`config.mk`:
```
export PLATFORM = ihp-sg13g2
export DESIGN_NAME = seq_det_prog
export DESIGN_NICKNAME = d
export VERILOG_FILES = /design/src/rtl/seq_det_pkg.sv /design/src/rtl/seq_det_match.sv /design/src/rtl/seq_det_prog.sv
export SDC_FILE = /design/constraint.sdc
export NUM_CORES = 1
export LEC_CHECK = 0
export BUFFER_PORTS_ARGS = -buffer_cell sg13g2_buf_2
export CAP_MARGIN = 25
export CORE_MARGIN = 35
export CORE_UTILIZATION = 50
export CTS_BUF_LIST = sg13g2_buf_4 sg13g2_buf_8
export DETAILED_ROUTE_END_ITERATION = 12
export PLACE_DENSITY = 0.72
export SLEW_MARGIN = 15
export SYNTH_ARGS = -nofsm -noshare
export SYNTH_HDL_FRONTEND = slang
export SYNTH_HIERARCHICAL = 1
export SYNTH_SLANG_ARGS = --single-unit
export TNS_END_PERCENT = 5
```
`constraint.sdc`:
```
create_clock -name clk -period 3.7 [get_ports clk]
set_clock_uncertainty 0.15 [all_clocks]
set_input_delay 0.185 -clock clk [delete_from_list [all_inputs] [get_ports clk]]
set_output_delay 0.185 -clock clk [all_outputs]
set_load 0.005 [all_outputs]
```
`src/rtl/seq_det_pkg.sv`:
```
// Shared types and helpers for the programmable sequence detector.
// State encoding, default sizes and length clamping.
package seq_det_pkg;

  typedef enum logic {
    ST_IDLE   = 1'b0,
    ST_SEARCH = 1'b1
  } state_t;

  localparam int PAT_W_DEF = 8;
  localparam int CNT_W_DEF = 8;

  // 0 means 1; anything above the maximum means the maximum
  function automatic int clamp_len(
    input int len,
    input int pat_w
  );
    if (len < 1) return 1;
    if (len > pat_w) return pat_w;
    return len;
  endfunction

endpackage

```
`src/rtl/seq_det_match.sv`:
```
// Masked compare of shift history against the pattern.
// Ports: hist, pattern, len (active bits from bit 0) -> hit.
module seq_det_match
  import seq_det_pkg::*;
#(
  parameter int PAT_W = PAT_W_DEF,
  localparam int LEN_W = $clog2(PAT_W + 1)
) (
  input  logic [PAT_W-1:0] hist,
  input  logic [PAT_W-1:0] pattern,
  input  logic [LEN_W-1:0] len,
  output logic             hit
);

  logic [PAT_W-1:0] mask;

  always_comb begin
    mask = '0;
    for (int i = 0; i < PAT_W; i++) begin
      mask[i] = (LEN_W'(i) < len);
    end
  end

  assign hit = (((hist ^ pattern) & mask) == '0);

endmodule

```
`src/rtl/seq_det_prog.sv`:
```
// Programmable serial pattern detector with registered match pulse.
// Ports: clk, rst (async, low), cfg_load/cfg_pattern/cfg_len/
// cfg_overlap, en, a -> out, busy; match_cnt with SEQ_DET_MATCH_CNT_EN.
module seq_det_prog
  import seq_det_pkg::*;
#(
  parameter int PAT_W = PAT_W_DEF,
`ifdef SEQ_DET_MATCH_CNT_EN
  parameter int CNT_W = CNT_W_DEF,
`endif
  localparam int LEN_W = $clog2(PAT_W + 1)
) (
  input  logic             clk,
  input  logic             rst,
  input  logic             cfg_load,
  input  logic [PAT_W-1:0] cfg_pattern,
  input  logic [LEN_W-1:0] cfg_len,
  input  logic             cfg_overlap,
  input  logic             en,
  input  logic             a,
  output logic             out,
  output logic             busy
`ifdef SEQ_DET_MATCH_CNT_EN
  ,
  output logic [CNT_W-1:0] match_cnt
`endif
);

  state_t           state, state_n;
  logic [PAT_W-1:0] pat, pat_n;
  logic [LEN_W-1:0] len, len_n;
  logic             ovl, ovl_n;
  logic [PAT_W-1:0] hist, hist_n;
  logic [LEN_W-1:0] fill, fill_n;
  logic             out_n;

  logic [PAT_W-1:0] hist_sh;
  logic [LEN_W-1:0] fill_inc;
  logic             hit;
  logic             match;

  assign hist_sh  = {hist[PAT_W-2:0], a};
  assign fill_inc = (fill == LEN_W'(PAT_W)) ?
                    fill : fill + LEN_W'(1);

  seq_det_match #(
    .PAT_W (PAT_W)
  ) u_match (
    .hist    (hist_sh),
    .pattern (pat),
    .len     (len),
    .hit     (hit)
  );

  // a load in the same cycle discards the sample
  assign match = (state == ST_SEARCH) && en && !cfg_load &&
                 (fill_inc >= len) && hit;

  always_comb begin
    state_n = state;
    pat_n   = pat;
    len_n   = len;
    ovl_n   = ovl;
    hist_n  = hist;
    fill_n  = fill;
    out_n   = 1'b0;
    if (cfg_load) begin
      state_n = ST_SEARCH;
      pat_n   = cfg_pattern;
      len_n   = LEN_W'(clamp_len(int'(cfg_len), PAT_W));
      ovl_n   = cfg_overlap;
      hist_n  = '0;
      fill_n  = '0;
    end else if (state == ST_SEARCH && en) begin
      out_n = match;
      if (match && !ovl) begin
        hist_n = '0;
        fill_n = '0;
      end else begin
        hist_n = hist_sh;
        fill_n = fill_inc;
      end
    end
  end

  always_ff @(posedge clk or negedge rst) begin
    if (!rst) begin
      state <= ST_IDLE;
      pat   <= '0;
      len   <= LEN_W'(1);
      ovl   <= 1'b0;
      hist  <= '0;
      fill  <= '0;
      out   <= 1'b0;
    end else begin
      state <= state_n;
      pat   <= pat_n;
      len   <= len_n;
      ovl   <= ovl_n;
      hist  <= hist_n;
      fill  <= fill_n;
      out   <= out_n;
    end
  end

  assign busy = (state == ST_SEARCH);

`ifdef SEQ_DET_MATCH_CNT_EN
  always_ff @(posedge clk or negedge rst) begin
    if (!rst) begin
      match_cnt <= '0;
    end else if (cfg_load) begin
      match_cnt <= '0;
    end else if (match && match_cnt != '1) begin
      match_cnt <= match_cnt + CNT_W'(1);
    end
  end
`endif

endmodule

```
# [Word-level counts from Yosys, hierarchy flattened]
# Index checks and enable logic that the tools add are counted.
[classes] muxes=18 add_sub_neg=1 n_eq_ne=1 n_lt_le_gt_ge=11 bitwise_logic=2 n_reduce_logical=9
[op_table] operator="two-way mux 4 bit" n=7
[op_table] operator="two-way mux 7 bit" n=3
[op_table] operator="< comparator 3 x 4 -> 1 bit (first input constant)" n=4
[op_table] operator="bitwise AND 8 bit" n=1
[op_table] operator="logical NOT 8 bit" n=1
[op_table] operator="< comparator 1 x 4 -> 1 bit (first input constant)" n=2
[op_table] operator="< comparator 2 x 4 -> 1 bit (first input constant)" n=2
[op_table] operator="two-way mux 1 bit" n=8
[op_table] operator="XOR 8 bit" n=1
[op_table] operator="logical AND 1 bit" n=5
[op_table] operator="adder 4 x 1 -> 4 bit (second input constant)" n=1
[op_table] operator="== test 4 bit (second input constant)" n=1
[op_table] operator=">= comparator 4 bit" n=1
[op_table] operator="greater-than comparator 4 bit (second input constant)" n=1
[op_table] operator="< comparator 4 x 1 -> 1 bit (second input constant)" n=1
[op_table] operator="logical NOT 1 bit" n=2
[op_table] operator="nonzero test 2 bit" n=1
[word_totals] elab_cells=49 input_bits=18 ff_bits=26 output_inout_bits=2

# [Logic depth before layout (Yosys ltp)]
# Gate-level depths: netlist (run 1).
[logic_depth] word_depth=9 mapped_depth=11 mapped_depth_nobuf=10

# [Hierarchy]
# Netlist (run 1), hierarchy kept.
[modules_own_cells] mod="seq_det_prog" cells_per_inst=128 instances=1 area_per_inst_um2=2300.6
[modules_own_cells] mod="seq_det_match" cells_per_inst=22 instances=1 area_per_inst_um2=257.6

# [Worst setup path after synthesis (run 1)]
# OpenSTA, ideal clock, no wires.
[synth_path] kind="register to register" from="register len[3]" to="register fill[0]" path_buffers=1 setup_ns=0.122 setup_slack_ns=2.251 path_stages_with_launch=11 required_time_ns=3.428 period_less_slack_ns=1.449 arrival_time_ns=1.177 path_cell_list="dfrbpq_1 -> a21oi_1 -> o21ai_1 -> a21o_1 -> a221oi_1 -> nand3b_1 -> a221oi_1 -> a22oi_1 -> nor2_2 -> buf_8 -> o21ai_1"
[synth_between] elab_chain_cells=8
[synth_rtl] item="from (decl)" line="seq_det_prog.sv:31" rtl="logic [LEN_W-1:0] len, len_n;"
[synth_rtl] item="from (signal assigned)" line="seq_det_prog.sv:98" rtl="len <= len_n;"
[synth_rtl] item="< comparator 1 x 4 -> 1 bit (tied with other cells)" line="seq_det_match.sv:20" rtl="mask[i] = (LEN_W'(i) < len);"
[synth_rtl] item="bitwise AND 8 bit (*)" line="seq_det_match.sv:24" rtl="assign hit = (((hist ^ pattern) & mask) == '0);"
[synth_rtl] item="logical NOT 8 bit (*)" line="seq_det_match.sv:24"
[synth_rtl] item="net hit" line="seq_det_prog.sv:39" rtl="logic hit;"
[synth_rtl] item="logical AND 1 bit (*)" line="seq_det_prog.sv:57" rtl="(fill_inc >= len) && hit;"
[synth_rtl] item="logical AND 1 bit (*)" line="seq_det_prog.sv:76" rtl="if (match && !ovl) begin"
[synth_rtl] item="two-way mux 4 bit (*)" line="seq_det_prog.sv:76"
[synth_rtl] item="two-way mux 4 bit (*)" line="seq_det_prog.sv:74" rtl="end else if (state == ST_SEARCH && en) begin"
[synth_rtl] item="two-way mux 4 bit (*)" line="seq_det_prog.sv:67" rtl="if (cfg_load) begin"
[synth_rtl] item="to (signal assigned)" line="seq_det_prog.sv:101" rtl="fill <= fill_n;"
[synth_rtl] item="to (decl)" line="seq_det_prog.sv:34" rtl="logic [LEN_W-1:0] fill, fill_n;"
# Mark *: on every way through the listed nets, which the timed path passes. The rest lies on a longest branch. The select of a mux whose other input is x is not followed.
# A chain may end at the register's enable or synchronous reset.

# [Worst setup path after layout (run 1)]
[layout_path] from="register len[3]" to="register hist[4]"
[layout_between] elab_chain_cells=8
[layout_rtl] item="< comparator 1 x 4 -> 1 bit (tied with other cells)" line="seq_det_match.sv:20"
[layout_rtl] item="bitwise AND 8 bit (*)" line="seq_det_match.sv:24"
[layout_rtl] item="logical NOT 8 bit (*)" line="seq_det_match.sv:24"
[layout_rtl] item="net hit" line="seq_det_prog.sv:39"
[layout_rtl] item="logical AND 1 bit (*)" line="seq_det_prog.sv:57"
[layout_rtl] item="logical AND 1 bit (*)" line="seq_det_prog.sv:76"
[layout_rtl] item="two-way mux 7 bit (*)" line="seq_det_prog.sv:76"
[layout_rtl] item="two-way mux 7 bit (*)" line="seq_det_prog.sv:74"
[layout_rtl] item="two-way mux 7 bit (*)" line="seq_det_prog.sv:67"
[layout_rtl] item="to (signal assigned)" line="seq_det_prog.sv:100" rtl="hist <= hist_n;"
[layout_rtl] item="to (decl)" line="seq_det_prog.sv:33" rtl="logic [PAT_W-1:0] hist, hist_n;"
# Marked as above.

==> results of run 1 <==
-- sequential cells by signal, summed over array words and instances (netlist names) --
signal	cells
pat	8
hist	7
fill	4
len	4
busy	1
out	1
ovl	1
-- stage by stage --
step | util | hold WS, ns | total power [mW] | setup WS, ns
6_report | 0.587 | 0.0183 | 0.567 | 1.84
5_1_grt | 0.587 | 0.0145 | 0.585 | 1.67
4_1_cts | 0.587 | 0.0134 | 0.570 | 1.84
3_5_place_dp | 0.570 | 0.158 | 0.462 | 1.87
3_3_place_gp | 0.570 | 0.143 | 0.459 | 1.98
2_1_floorplan | - | 0.116 | 0.441 | 2.25
-- power by group through the flow --
stage	registers (mW)	logic (mW)	clock network [mW]
2_1_floorplan	0.405	0.0354	0
3_3_place_gp	0.405	0.0541	0
3_5_place_dp	0.406	0.0560	0
4_1_cts	0.401	0.0564	0.113
5_1_grt	0.402	0.0625	0.121
6_report	0.401	0.0564	0.110
-- routing by layer --
| layer | up-vias | part of all wire |
|---|---|---|
| Metal1 | 606 | - |
| Metal2 | 541 | 0.59 |
| Metal5 | - | 0 |
| Metal3 | 23 | 0.40 |
| Metal4 | 0 | 0.019 |
-- critical path, cell delays in order, from the launching register on --
cell and delay, ns:
sg13g2_dfrbpq_1 0.21, sg13g2_buf_1 0.14, sg13g2_a21oi_1 0.12, sg13g2_o21ai_1 0.09
sg13g2_a21o_1 0.11, sg13g2_a221oi_1 0.14, sg13g2_nand3b_1 0.14, sg13g2_a221oi_1 0.12
sg13g2_a22oi_1 0.11, sg13g2_nor2_2 0.11, sg13g2_buf_1 0.19, sg13g2_o21ai_1 0.10
-- final timing paths --
check                      slack, ns           startpoint                   to  cells past startpoint
max                             1.84   len[3]$_DFFE_PN0P_  hist[4]$_DFFE_PN0P_                     11
min                             0.02           cfg_len[1]   len[1]$_DFFE_PN0P_                      3
max reg2reg                     1.84   len[3]$_DFFE_PN0P_  hist[4]$_DFFE_PN0P_                     11
min reg2reg                     0.17  hist[6]$_DFFE_PN0P_  hist[6]$_DFFE_PN0P_                      2
max in group asynchronous       2.82                  rst   pat[7]$_DFFE_PN0P_                      3
min in group asynchronous       0.05                  rst   pat[1]$_DFFE_PN0P_                      1
-- cells in the final DEF, fill, tap and decap left out, drive strengths merged --
master	synthesis	final
nand2	16	16
nand2b	5	5
xnor2	5	5
xor2	4	4
o21ai	21	21
inv	5	7
or4	1	1
nand3	1	1
nand3b	5	5
a21o	3	3
nor4	3	3
buf	7	39
a221oi	3	3
mux2	10	10
or2	2	2
nor2b	10	10
a22oi	2	2
nor3	2	2
dfrbpq	26	26
and2	2	2
nor2	10	10
a21oi	7	7
-- final cells by class --
type / count / area, um2
Inverter: 5 / 27.2
Fill cell: 276 / 2000
Sequential cell: 26 / 1270
Clock inverter: 2 / 10.9
Multi-Input combinational cell: 112 / 1170
Clock buffer: 5 / 72.6
Timing Repair Buffer: 34 / 281
-- cells by family (layout without fill, tap and decap cells) --
logic type / Yosys count / after routing / share of synthesized area
buffers and inverters: 12 / 46 / 0.0440
xor gates and xnor gates: 9 / 9 / 0.0511
muxes: 10 / 10 / 0.0709
AOI/OAI and AO/OA: 36 / 36 / 0.140
and+or+nand+nor: 57 / 57 / 0.196
DFF: 26 / 26 / 0.498
==> report_table.html, run 1 <==
<table>
<tr><th>Metric</th><th>Value</th></tr>
<tr><th colspan="2">Clocking</th></tr>
<tr><td>CTS hold repair buffers</td><td>0</td></tr>
<tr><td>Worst-path clk slew</td><td>around 0.050 ns</td></tr>
<tr><td>Number of buffers on the longest clock path</td><td>2</td></tr>
<tr><td>Clock tree from TritonCTS</td><td>done</td></tr>
<tr><td>Clock root buffer master</td><td>sg13g2_buf_4</td></tr>
<tr><td># Post-CTS Setup Buffers</td><td>0</td></tr>
<tr><td>H-tree depth reported by CTS</td><td>2</td></tr>
<tr><td>Resized cells post-CTS</td><td>0</td></tr>
<tr><td>Latest clock arrival within the worst-skew pair</td><td>0.19 ns</td></tr>
<tr><td># clock sinks</td><td>26</td></tr>
<tr><td>Number of buffers created by CTS</td><td>5</td></tr>
<tr><th colspan="2">Routing</th></tr>
<tr><td>Wire length reported by the detailed router</td><td>4.66 mm</td></tr>
<tr><td>Remaining antenna violation count after routing</td><td>0</td></tr>
<tr><td>DRT Metal2 WL</td><td>between 2 and 3 mm</td></tr>
<tr><td>Drt drc</td><td>0</td></tr>
<tr><td>First-pass detailed-route iteration total</td><td>4</td></tr>
<tr><td>Metal3 Routed Length</td><td>about 1.8 mm</td></tr>
<tr><td>Mean routed wirelength per cell</td><td>between 20 and 30 um</td></tr>
<tr><td>1st-iter DRT viols</td><td>58</td></tr>
<tr><td>Vias post-DR</td><td>around 1200</td></tr>
<tr><td>Vias/cell</td><td>around 6.4</td></tr>
<tr><td>Metal4 Wirelength</td><td>around 89 um</td></tr>
<tr><th colspan="2">Yosys</th></tr>
<tr><td>Cell with the most instances after synthesis</td><td>sg13g2_dfrbpq_1</td></tr>
<tr><td>Total standard cell area after synthesis</td><td>around 0.0026 mm2</td></tr>
<tr><td>Post-synth net total</td><td>around 170</td></tr>
<tr><td>Syn Inst Count</td><td>150</td></tr>
<tr><td>Synth cell types</td><td>25</td></tr>
<tr><td>Post-Synthesis Mean Instance Area</td><td>about 17 um2</td></tr>
<tr><td>Yosys top cell area share</td><td>0.498</td></tr>
<tr><td>Seq cells post-synth</td><td>26</td></tr>
<tr><td>Top cells by area, synth</td><td>sg13g2_dfrbpq_1 (50%), sg13g2_o21ai_1 (7.4%), sg13g2_mux2_1 (7.1%)</td></tr>
<tr><td>Leading cell types by count after synthesis</td><td>sg13g2_dfrbpq_1 (26), sg13g2_o21ai_1 (21), sg13g2_nand2_1 (16), sg13g2_mux2_1 (10), sg13g2_nor2b_1 (10)</td></tr>
<tr><td>Count of yosys warnings during synthesis</td><td>4</td></tr>
<tr><td>Synth area leader</td><td>sg13g2_dfrbpq_1</td></tr>
<tr><td>Post-synthesis sequential area ratio</td><td>0.498</td></tr>
<tr><td>Post-synth top flop</td><td>sg13g2_dfrbpq_1</td></tr>
<tr><th colspan="2">Floorplan</th></tr>
<tr><td>Starting utilization of the core area</td><td>0.529</td></tr>
<tr><td>Number of well taps</td><td>0</td></tr>
<tr><td>Die outline height</td><td>between 100 and 150 um</td></tr>
<tr><td>DIE AREA</td><td>around 0.02 mm2</td></tr>
<tr><td>Number of cell rows</td><td>18</td></tr>
<tr><td>Core region area</td><td>just under 0.005 mm2</td></tr>
<tr><td>Count of pins on the block boundary</td><td>20</td></tr>
<tr><td>Die width</td><td>between 100 and 150 um</td></tr>
<tr><th colspan="2">Global route</th></tr>
<tr><td>Via count of the first global-routing pass</td><td>around 1200</td></tr>
<tr><td>Global-route wire length before repair</td><td>7.70 mm</td></tr>
<tr><td>Global-route track usage on Metal2</td><td>0.0892</td></tr>
<tr><td>Maximum number of pins on one net before global-route repair</td><td>9</td></tr>
<tr><td>Metal3 routing resource usage after global routing</td><td>0.0495</td></tr>
<tr><td>Global-route usage over all layers</td><td>0.0336</td></tr>
<tr><td>Top Usage Layer GRT</td><td>Metal2</td></tr>
<tr><td>Initial antenna violation count</td><td>0</td></tr>
<tr><td>Remaining global-route overflow</td><td>0</td></tr>
<tr><td>Global routing Metal4 resource utilization</td><td>0</td></tr>
<tr><th colspan="2">STA</th></tr>
<tr><td>Total negative setup slack</td><td>0 ns</td></tr>
<tr><td>Count of final setup violators</td><td>0</td></tr>
<tr><td>Number of max-fanout violations in the final report</td><td>0</td></tr>
<tr><td>Final-report hold violation count</td><td>0</td></tr>
<tr><td>Measured slew at the worst slew-check pin</td><td>between 0.2 and 0.25 ns</td></tr>
<tr><td>RSZ-0062 raised after global routing</td><td>false</td></tr>
<tr><td>Final Max Tran Viols</td><td>0</td></tr>
<tr><td>Worst max-slew margin expressed relative to the limit</td><td>0.908</td></tr>
<tr><td>Crit share post-route</td><td>0.502</td></tr>
<tr><td>Tmin final</td><td>1.86 ns</td></tr>
<tr><td>Highest Clock Rate</td><td>538 MHz</td></tr>
<tr><th colspan="2">Worst setup path</th></tr>
<tr><td>Worst Path Max Fanout</td><td>8</td></tr>
<tr><td>Kind of critical path</td><td>reg -&gt; reg</td></tr>
<tr><td>Kind of end point of the critical path</td><td>register</td></tr>
<tr><td>Arrival time reported for the critical path endpoint</td><td>about 1.8 ns</td></tr>
<tr><td>Critical path startpoint category</td><td>register</td></tr>
<tr><td>Endpoint required time on the critical path</td><td>between 3 and 4 ns</td></tr>
<tr><th colspan="2">Place</th></tr>
<tr><td>Placement-stage cell area</td><td>0.00275 mm2</td></tr>
<tr><td>Estimated wirelength of the detail-placed design</td><td>around 3.8 mm</td></tr>
<tr><td>Routability congestion estimate from global placement</td><td>0.485</td></tr>
<tr><td># placed instances</td><td>177</td></tr>
<tr><td>IO buf count</td><td>19</td></tr>
<tr><th colspan="2">Pwr</th></tr>
<tr><td>Relative contribution of the clock network to total power</td><td>0.194</td></tr>
<tr><td>Combinational fraction of design power</td><td>0.099</td></tr>
<tr><td>Switching part of the total</td><td>0.167</td></tr>
<tr><td>Max IR drop VDD</td><td>around 2500 uV</td></tr>
<tr><td>Total leakage power</td><td>136 nW</td></tr>
<tr><td>Flop pwr share</td><td>0.706</td></tr>
<tr><td>Internal</td><td>approximately 0.47 mW</td></tr>
<tr><td>Pwr/cell area</td><td>approximately 200 mW/mm2</td></tr>
<tr><td>Switching power summed over all nets</td><td>~0.095 mW</td></tr>
<tr><th colspan="2">Status</th></tr>
<tr><td>Result of the run</td><td>finished, final reports clean</td></tr>
<tr><th colspan="2">Final layout</th></tr>
<tr><td>Total number of nets in the final design</td><td>roughly 200</td></tr>
<tr><td># diodes</td><td>0</td></tr>
<tr><td>Design area</td><td>between 0.002 and 0.003 mm2</td></tr>
<tr><td>Proportion of layout cells with a drive suffix above 1</td><td>0.136</td></tr>
<tr><td>Post-layout instance count excluding filler cells</td><td>184</td></tr>
<tr><td>Synth-to-Final Area Change</td><td>10.9%</td></tr>
<tr><th colspan="2">Min path</th></tr>
<tr><td>Min-delay worst type</td><td>in -&gt; reg</td></tr>
<tr><th colspan="2">Run</th></tr>
<tr><td>Number of max-cap violations</td><td>0</td></tr>
</table>
Note: power is estimated with default switching activity, not from simulation.
==> inputs of run 2 (changes only) <==
- clock period: 3.7 -> 1.75 ns (I/O delays scaled with it)
==> run 2 against run 1 <==
Against the previous run: fmax grew 17%; global-route usage about the same; sequential share of layout area fell by 4.1 points; utilization rose by 5.9 points; highest routed layer is now Metal5.
==> report_table.html, run 2 (same netlist as run 1, synthesis figures left out) <==
<table>
<tr><th>Metric</th><th>Value</th></tr>
<tr><th colspan="2">Status</th></tr>
<tr><td>Result of the run</td><td>finished, final reports clean</td></tr>
<tr><th colspan="2">Run</th></tr>
<tr><td>Number of max-cap violations</td><td>0</td></tr>
<tr><th colspan="2">Worst setup path</th></tr>
<tr><td>Source of the worst register-to-register timing path</td><td>len[0]$_DFFE_PN1P_</td></tr>
<tr><td>Arrival time reported for the critical path endpoint</td><td>~1.5 ns</td></tr>
<tr><td>Worst Path Max Fanout</td><td>4</td></tr>
<tr><td>Critical Path Slowest Stage Cell</td><td>sg13g2_dfrbpq_1</td></tr>
<tr><td>CP max stage delay</td><td>between 0.15 and 0.2 ns</td></tr>
<tr><td>Kind of critical path</td><td>reg -&gt; reg</td></tr>
<tr><td>Critical path startpoint category</td><td>register</td></tr>
<tr><td>Launch point of the critical path</td><td>len[0]$_DFFE_PN1P_</td></tr>
<tr><td>Endpoint required time on the critical path</td><td>between 1.5 and 2 ns</td></tr>
<tr><td>Crit path buf inv count</td><td>2</td></tr>
<tr><td>Kind of end point of the critical path</td><td>register</td></tr>
<tr><td>CP delay by family, top</td><td>compound AO/OA/AOI/OAI gates</td></tr>
<tr><td>Cell-by-cell listing of the critical path</td><td>inv_1 &gt; a21oi_2 &gt; o21ai_1 &gt; a21o_1 &gt; a221oi_1 &gt; nand3b_1 &gt; a221oi_1 &gt; a22oi_1 &gt; nor2_2 &gt; buf_2 &gt; o21ai_1</td></tr>
<tr><th colspan="2">Routing</th></tr>
<tr><td>Vias post-DR</td><td>1205</td></tr>
<tr><td>Metal3 Routed Length</td><td>about 1.9 mm</td></tr>
<tr><td>First-pass detailed-route iteration total</td><td>4</td></tr>
<tr><td>DRT Metal2 WL</td><td>around 2.6 mm</td></tr>
<tr><td>Mean routed wirelength per cell</td><td>~24 um</td></tr>
<tr><td>Metal4 Wirelength</td><td>171 um</td></tr>
<tr><td>Drt drc</td><td>0</td></tr>
<tr><td>Wire length reported by the detailed router</td><td>4.73 mm</td></tr>
<tr><td>1st-iter DRT viols</td><td>44</td></tr>
<tr><td>Vias/cell</td><td>~6</td></tr>
<tr><td>Remaining antenna violation count after routing</td><td>0</td></tr>
<tr><th colspan="2">Final layout</th></tr>
<tr><td>Fill cells</td><td>236</td></tr>
<tr><td>Largest register FFs</td><td>8</td></tr>
<tr><td>Total number of nets in the final design</td><td>219</td></tr>
<tr><td>Most common cell after layout, fill and taps aside</td><td>sg13g2_dfrbpq_1</td></tr>
<tr><td>Proportion of layout cells with a drive suffix above 1</td><td>0.144</td></tr>
<tr><td>Synth-to-Final Area Change</td><td>22.1%</td></tr>
<tr><td>Commonest cells after routing, fill and taps aside</td><td>sg13g2_dfrbpq_1 (26), sg13g2_o21ai_1 (21), sg13g2_buf_2 (21), sg13g2_nand2_1 (16), sg13g2_dlygate4sd3_1 (15)</td></tr>
<tr><td># diodes</td><td>0</td></tr>
<tr><td>Largest regs</td><td>pat x8, hist x7</td></tr>
<tr><td>Top reg by flops</td><td>pat</td></tr>
<tr><th colspan="2">Global route</th></tr>
<tr><td>Via count of the first global-routing pass</td><td>1214</td></tr>
<tr><td>Maximum number of pins on one net before global-route repair</td><td>9</td></tr>
<tr><td>Initial antenna violation count</td><td>0</td></tr>
<tr><td>Global-route wire length before repair</td><td>between 7 and 8 mm</td></tr>
<tr><td>Remaining global-route overflow</td><td>0</td></tr>
<tr><td>Global-route usage over all layers</td><td>0.0332</td></tr>
<tr><th colspan="2">Floorplan</th></tr>
<tr><td>Core region area</td><td>approximately 0.0048 mm2</td></tr>
<tr><td>Number of well taps</td><td>0</td></tr>
<tr><td>Die outline height</td><td>roughly 140 um</td></tr>
<tr><td>Die width</td><td>roughly 140 um</td></tr>
<tr><td>DIE AREA</td><td>~0.020 mm2</td></tr>
<tr><td>Starting utilization of the core area</td><td>0.529</td></tr>
<tr><td>Number of cell rows</td><td>18</td></tr>
<tr><td>Count of pins on the block boundary</td><td>20</td></tr>
<tr><th colspan="2">STA</th></tr>
<tr><td>Number of max-fanout violations in the final report</td><td>0</td></tr>
<tr><td>Total negative setup slack</td><td>0 ns</td></tr>
<tr><td>Tmin final</td><td>~1.6 ns</td></tr>
<tr><td>Measured slew at the worst slew-check pin</td><td>approximately 0.24 ns</td></tr>
<tr><td>Slack of the critical path</td><td>0.164 ns</td></tr>
<tr><td>Final-report hold violation count</td><td>0</td></tr>
<tr><td>RSZ-0062 raised after global routing</td><td>false</td></tr>
<tr><td>Worst max-slew margin expressed relative to the limit</td><td>0.905</td></tr>
<tr><td>Crit share post-route</td><td>0.906</td></tr>
<tr><td>Count of final setup violators</td><td>0</td></tr>
<tr><td>Final Max Tran Viols</td><td>0</td></tr>
<tr><td>Highest Clock Rate</td><td>631 MHz</td></tr>
<tr><th colspan="2">Pwr</th></tr>
<tr><td>Pwr/cell area</td><td>around 400 mW/mm2</td></tr>
<tr><td>Max IR drop VDD</td><td>about 2200 uV</td></tr>
<tr><td>Total leakage power</td><td>between 100 and 150 nW</td></tr>
<tr><th colspan="2">Place</th></tr>
<tr><td>Routability congestion estimate from global placement</td><td>between 0.4 and 0.5</td></tr>
<tr><td>IO buf count</td><td>19</td></tr>
<tr><td>Pre-CTS WS</td><td>about 0.094 ns</td></tr>
<tr><td>Estimated wirelength of the detail-placed design</td><td>roughly 3.6 mm</td></tr>
<tr><th colspan="2">Min path</th></tr>
<tr><td>Min-delay worst type</td><td>in -&gt; reg</td></tr>
<tr><td>Startpoint of the most critical hold path</td><td>cfg_load</td></tr>
<tr><th colspan="2">Clocking</th></tr>
<tr><td>Clock root buffer master</td><td>sg13g2_buf_4</td></tr>
<tr><td>Clock tree from TritonCTS</td><td>done</td></tr>
<tr><td>Worst-path clk slew</td><td>~0.05 ns</td></tr>
<tr><td># clock sinks</td><td>26</td></tr>
<tr><td>Latest clock arrival within the worst-skew pair</td><td>0.20 ns</td></tr>
<tr><td>H-tree depth reported by CTS</td><td>2</td></tr>
<tr><td>Number of buffers on the longest clock path</td><td>2</td></tr>
<tr><td>Number of buffers created by CTS</td><td>5</td></tr>
</table>
-- run 2: cell count changes in the layout (fill, tap and decap cells not counted) --
cell                  change
sg13g2_a21oi_1            -1
sg13g2_a21oi_2            +1
sg13g2_buf_1              -1
sg13g2_buf_2              +2
sg13g2_buf_8              +1
sg13g2_dlygate4sd3_1     +15
-- run 2: path summary, 6_finish.rpt --
path / end / depth (start not counted) / slack, ns
worst min register to register: hist[6]$_DFFE_PN0P_ / 2 / 0.16
worst max register to register: fill[0]$_DFFE_PN0P_ / 11 / 0.16
max in group asynchronous: hist[6]$_DFFE_PN0P_ / 4 / 0.68
worst max-delay path: fill[0]$_DFFE_PN0P_ / 11 / 0.16
min in group asynchronous: pat[1]$_DFFE_PN0P_ / 2 / 0.31
worst min-delay path: hist[3]$_DFFE_PN0P_ / 4 / 0.03
-- run 2: per-layer routing --
layer,share of wire,vias to the layer above,GRT usage
Metal2,0.56,536,0.0858
Metal3,0.41,31,0.0506
Metal4,0.036,2,0
Metal1,-,636,-
Metal5,0.0011,-,0
-- run 2: report_power, final --
group | internal, mW | switching, mW
clock | 0.109 | 0.127
sequential | 0.831 | 0.0182
combinational | 0.0788 | 0.0613
-- run 2: repair_timing --
action,in CTS,in global routing
setup buffers,0,1
endpoints found under the setup margin,0,7
hold buffers,15,0
endpoints found under the hold margin,17,0
resized for setup,0,1
-- run 2: worst reg2reg max path: cells and delay by family (launching register included) --
family          cells  stage delay, ns
compound gates      7            0.71
simple gates        2            0.23
flops               1            0.19
buf+inv             2            0.19
-- run 2: stage by stage --
stage	cells	utilization	power, mW	hold WS (ns)	cell area [um2]
2_1_floorplan	150	-	0.932	0.0184	2560
3_3_place_gp	178	0.575	0.973	0.105	2780
5_1_grt	201	0.646	1.27	0.0373	3120
3_5_place_dp	178	0.575	0.977	0.118	2780
6_report	201	0.646	1.23	0.0267	3120
4_1_cts	200	0.643	1.23	0.0208	3110
-- run 2: cell type report --
class	instances	area (um2)	share of cell area
flip-flops and latches	26	1270	0.408
multi-input cells	112	1180	0.377
repair buffers	51	561	0.180
clock buffers	5	72.6	0.0232
inverters	5	27.2	0.00872
clock inverters	2	10.9	0.00349
==> inputs of run 3 (changes only) <==
- ABC_AREA: not set -> 1
==> run 3 against run 2 <==
Against the previous run: combinational power down 3%; fmax up 0.56%; via count down 10%; critical endpoint is now hist[2]$_DFFE_PN0P_; highest routed layer is now Metal4; clock power down 2%.
==> report_table.html, run 3 <==
<table>
<tr><th>Metric</th><th>Value</th></tr>
<tr><th colspan="2">Routing</th></tr>
<tr><td>Metal4 Wirelength</td><td>between 70 and 80 um</td></tr>
<tr><td>Drt drc</td><td>0</td></tr>
<tr><td>Mean routed wirelength per cell</td><td>around 21 um</td></tr>
<tr><td>1st-iter DRT viols</td><td>34</td></tr>
<tr><td>DRT Metal2 WL</td><td>between 2 and 2.5 mm</td></tr>
<tr><td>First-pass detailed-route iteration total</td><td>4</td></tr>
<tr><td>Vias/cell</td><td>between 5 and 6</td></tr>
<tr><td>Wire length reported by the detailed router</td><td>between 4 and 5 mm</td></tr>
<tr><td>Vias post-DR</td><td>~1100</td></tr>
<tr><td>Remaining antenna violation count after routing</td><td>0</td></tr>
<tr><td>Metal3 Routed Length</td><td>approximately 2.1 mm</td></tr>
<tr><th colspan="2">Clocking</th></tr>
<tr><td>Number of buffers created by CTS</td><td>5</td></tr>
<tr><td>Clock tree from TritonCTS</td><td>done</td></tr>
<tr><td>Worst-path clk slew</td><td>roughly 0.05 ns</td></tr>
<tr><td>Resized cells post-CTS</td><td>0</td></tr>
<tr><td># clock sinks</td><td>26</td></tr>
<tr><td>Clock root buffer master</td><td>sg13g2_buf_4</td></tr>
<tr><td>Number of buffers on the longest clock path</td><td>2</td></tr>
<tr><td>H-tree depth reported by CTS</td><td>2</td></tr>
<tr><td>Latest clock arrival within the worst-skew pair</td><td>approximately 0.19 ns</td></tr>
<tr><th colspan="2">STA</th></tr>
<tr><td>RSZ-0062 raised after global routing</td><td>false</td></tr>
<tr><td>Number of max-fanout violations in the final report</td><td>0</td></tr>
<tr><td>Measured slew at the worst slew-check pin</td><td>approximately 0.23 ns</td></tr>
<tr><td>Crit share post-route</td><td>0.901</td></tr>
<tr><td>Final Max Tran Viols</td><td>0</td></tr>
<tr><td>Worst max-slew margin expressed relative to the limit</td><td>0.909</td></tr>
<tr><td>Total negative setup slack</td><td>0 ns</td></tr>
<tr><td>Count of final setup violators</td><td>0</td></tr>
<tr><td>Tmin final</td><td>about 1.6 ns</td></tr>
<tr><td>Final-report hold violation count</td><td>0</td></tr>
<tr><td>Highest Clock Rate</td><td>between 600 and 700 MHz</td></tr>
<tr><th colspan="2">Yosys</th></tr>
<tr><td>Simple logic cell fraction of the synthesized area</td><td>0.282</td></tr>
<tr><td>Synth area leader</td><td>sg13g2_dfrbpq_1</td></tr>
<tr><td>Post-synth top flop</td><td>sg13g2_dfrbpq_1</td></tr>
<tr><td>Total standard cell area after synthesis</td><td>roughly 0.0025 mm2</td></tr>
<tr><td>Count of yosys warnings during synthesis</td><td>4</td></tr>
<tr><td>Compound-gate portion of the synthesized area</td><td>0.0487</td></tr>
<tr><td>Leading cell types by count after synthesis</td><td>sg13g2_nand2_1 (46), sg13g2_dfrbpq_1 (26), sg13g2_nand3_1 (14), sg13g2_nor2_1 (13), sg13g2_inv_1 (12)</td></tr>
<tr><td>Post-synthesis mux area share</td><td>0.0591</td></tr>
<tr><td>Top cells by area, synth</td><td>sg13g2_dfrbpq_1 (52%), sg13g2_nand2_1 (14%), sg13g2_mux2_1 (5.9%)</td></tr>
<tr><td>Post-synth net total</td><td>about 180</td></tr>
<tr><td>Synth cell types</td><td>23</td></tr>
<tr><td>Cell with the most instances after synthesis</td><td>sg13g2_nand2_1</td></tr>
<tr><td>Post-synthesis sequential area ratio</td><td>0.518</td></tr>
<tr><td>Share of the synthesized netlist area taken by xor and xnor gates</td><td>0.0414</td></tr>
<tr><td>Yosys top cell area share</td><td>0.518</td></tr>
<tr><td>Largest family of logic cells by synthesized area</td><td>simple AND/OR/NAND/NOR gates</td></tr>
<tr><td>Seq cells post-synth</td><td>26</td></tr>
<tr><td>Post-Synthesis Mean Instance Area</td><td>approximately 16 um2</td></tr>
<tr><td>Syn Inst Count</td><td>approximately 160</td></tr>
<tr><th colspan="2">Floorplan</th></tr>
<tr><td>DIE AREA</td><td>0.0196 mm2</td></tr>
<tr><td>Die width</td><td>approximately 140 um</td></tr>
<tr><td>Number of well taps</td><td>0</td></tr>
<tr><td>Starting utilization of the core area</td><td>0.549</td></tr>
<tr><td>Core region area</td><td>0.00447 mm2</td></tr>
<tr><td>Number of cell rows</td><td>17</td></tr>
<tr><td>Die outline height</td><td>between 100 and 150 um</td></tr>
<tr><td>Count of pins on the block boundary</td><td>20</td></tr>
<tr><th colspan="2">Pwr</th></tr>
<tr><td>Total leakage power</td><td>around 110 nW</td></tr>
<tr><td>Pwr/cell area</td><td>slightly above 400 mW/mm2</td></tr>
<tr><td>Max IR drop VDD</td><td>15200 uV</td></tr>
<tr><th colspan="2">Worst setup path</th></tr>
<tr><td>Endpoint required time on the critical path</td><td>approximately 1.7 ns</td></tr>
<tr><td>Reg2Reg Depth</td><td>13</td></tr>
<tr><td>Critical Path Slowest Stage Cell</td><td>sg13g2_dlygate4sd3_1</td></tr>
<tr><td>Cell seen most often among critical-path stages</td><td>sg13g2_nand2_1</td></tr>
<tr><td>Kind of critical path</td><td>in -&gt; reg</td></tr>
<tr><td>Critical path startpoint category</td><td>primary input</td></tr>
<tr><td>Kind of end point of the critical path</td><td>register</td></tr>
<tr><td>CP delay by family, top</td><td>simple AND/OR/NAND/NOR gates</td></tr>
<tr><td>Arrival time reported for the critical path endpoint</td><td>around 1.5 ns</td></tr>
<tr><td>Crit path buf inv count</td><td>3</td></tr>
<tr><td>CP max stage delay</td><td>roughly 0.36 ns</td></tr>
<tr><td>Cell-by-cell listing of the critical path</td><td>dlygate4sd3_1 &gt; buf_2 &gt; xnor2_1 &gt; nor2_1 &gt; nor2_2 &gt; nand2_1 &gt; nor2_1 &gt; nand2_1 &gt; nor2_2 &gt; nand3_1 &gt; buf_1 &gt; nand3_1 &gt; nand2_1</td></tr>
<tr><td>Source of the worst register-to-register timing path</td><td>len[2]$_DFFE_PN0P_</td></tr>
<tr><td>Worst Path Max Fanout</td><td>7</td></tr>
<tr><td>Setup slack, reg-to-reg</td><td>0.18 ns</td></tr>
<tr><td>Worst r2r dst</td><td>hist[2]$_DFFE_PN0P_</td></tr>
<tr><th colspan="2">Final layout</th></tr>
<tr><td>Most common cell after layout, fill and taps aside</td><td>sg13g2_nand2_1</td></tr>
<tr><td>Largest register FFs</td><td>8</td></tr>
<tr><td>Top reg by flops</td><td>pat</td></tr>
<tr><td># diodes</td><td>0</td></tr>
<tr><td>Commonest cells after routing, fill and taps aside</td><td>sg13g2_nand2_1 (46), sg13g2_dfrbpq_1 (26), sg13g2_buf_2 (19), sg13g2_dlygate4sd3_1 (17)</td></tr>
<tr><td>Largest regs</td><td>pat x8, hist x7</td></tr>
<tr><td>Design area</td><td>roughly 0.003 mm2</td></tr>
<tr><td>Proportion of layout cells with a drive suffix above 1</td><td>0.167</td></tr>
<tr><td>Total number of nets in the final design</td><td>221</td></tr>
<tr><td>Synth-to-Final Area Change</td><td>22.0%</td></tr>
<tr><th colspan="2">Place</th></tr>
<tr><td>Estimated wirelength of the detail-placed design</td><td>between 3 and 4 mm</td></tr>
<tr><td>Placement-stage cell area</td><td>0.00264 mm2</td></tr>
<tr><td>Routability congestion estimate from global placement</td><td>0.498</td></tr>
<tr><td>IO buf count</td><td>19</td></tr>
<tr><th colspan="2">Min path</th></tr>
<tr><td>Min-delay worst type</td><td>in -&gt; reg</td></tr>
<tr><td>Capture endpoint of the worst hold path</td><td>busy$_DFFE_PN0P_</td></tr>
<tr><td>Instance count along the most critical hold path</td><td>3</td></tr>
<tr><td>Startpoint of the most critical hold path</td><td>cfg_load</td></tr>
<tr><th colspan="2">Global route</th></tr>
<tr><td>Maximum number of pins on one net before global-route repair</td><td>9</td></tr>
<tr><td>Remaining global-route overflow</td><td>0</td></tr>
<tr><td>Global-route wire length before repair</td><td>between 6 and 7 mm</td></tr>
<tr><td>Global-route usage over all layers</td><td>0.0309</td></tr>
<tr><td>Initial antenna violation count</td><td>0</td></tr>
<tr><td>Via count of the first global-routing pass</td><td>about 1200</td></tr>
<tr><th colspan="2">Status</th></tr>
<tr><td>Result of the run</td><td>finished, final reports clean</td></tr>
<tr><th colspan="2">Run</th></tr>
<tr><td>Number of max-cap violations</td><td>0</td></tr>
</table>
run 3: per-stage QoR:
step	hold WS, ns	util	total power [mW]	setup WS [ns]	std cells
after global placement	0.105	0.589	0.966	0.276	179
final	0.0252	0.670	1.22	0.173	203
after global routing	0.0362	0.670	1.26	0.0593	203
after CTS	0.0196	0.670	1.22	0.198	203
after detailed placement	0.108	0.589	0.971	0.223	179
after floorplan	0.0345	-	0.929	0.503	157
run 3: cell families after synthesis:
family | count (synthesis)
AO/OA/AOI/OAI | 12
AND/OR/NAND/NOR | 86
flip-flops | 26
buffers and inverters | 18
XOR/XNOR | 7
multiplexers | 8
run 3: per-layer routing:
layer,track usage,up-vias,part of all wire
Metal1,-,612,-
Metal2,0.0700,460,0.50
Metal5,0,-,0
Metal4,0,0,0.017
Metal3,0.0550,10,0.48
run 3: worst max path at each step:
stage | startpoint | end | slack, ns | cells past startpoint
2_1_floorplan | len[2]$_DFFE_PN0P_ | fill[1]$_DFFE_PN0P_ | 0.50 | 13
3_3_place_gp | len[2]$_DFFE_PN0P_ | hist[2]$_DFFE_PN0P_ | 0.28 | 13
3_5_place_dp | len[2]$_DFFE_PN0P_ | hist[4]$_DFFE_PN0P_ | 0.22 | 13
4_1_cts | len[2]$_DFFE_PN0P_ | hist[2]$_DFFE_PN0P_ | 0.20 | 13
5_1_grt | len[2]$_DFFE_PN0P_ | hist[2]$_DFFE_PN0P_ | 0.06 | 13
6_report | a | hist[2]$_DFFE_PN0P_ | 0.17 | 13
run 3: tightest hold or removal path: stages:
cell	delay, ns
sg13g2_buf_2	0.12
sg13g2_inv_2	0.07
sg13g2_nand2b_1	0.06
run 3: repair_timing:
| action | CTS | global route |
|---|---|---|
| setup buffers | 0 | 0 |
| hold buffers | 17 | 0 |
| endpoints found under the setup margin | 0 | 0 |
| hold endpoints to repair | 20 | 0 |
run 3: final cells by class:
type / count / area, um2
fill: 224 / 1480
clock buffer: 5 / 72.6
timing repair buffer: 43 / 501
sequential: 26 / 1270
inverter: 14 / 79.8
multi-input combinational: 113 / 1060
clock inverter: 2 / 10.9
run 3: power by group:
group	internal (mW)	total (mW)	switching, mW
Clock	0.109	0.232	0.123
Sequential	0.830	0.848	0.0181
Combinational	0.0730	0.136	0.0635
Total	1.01	1.22	0.205
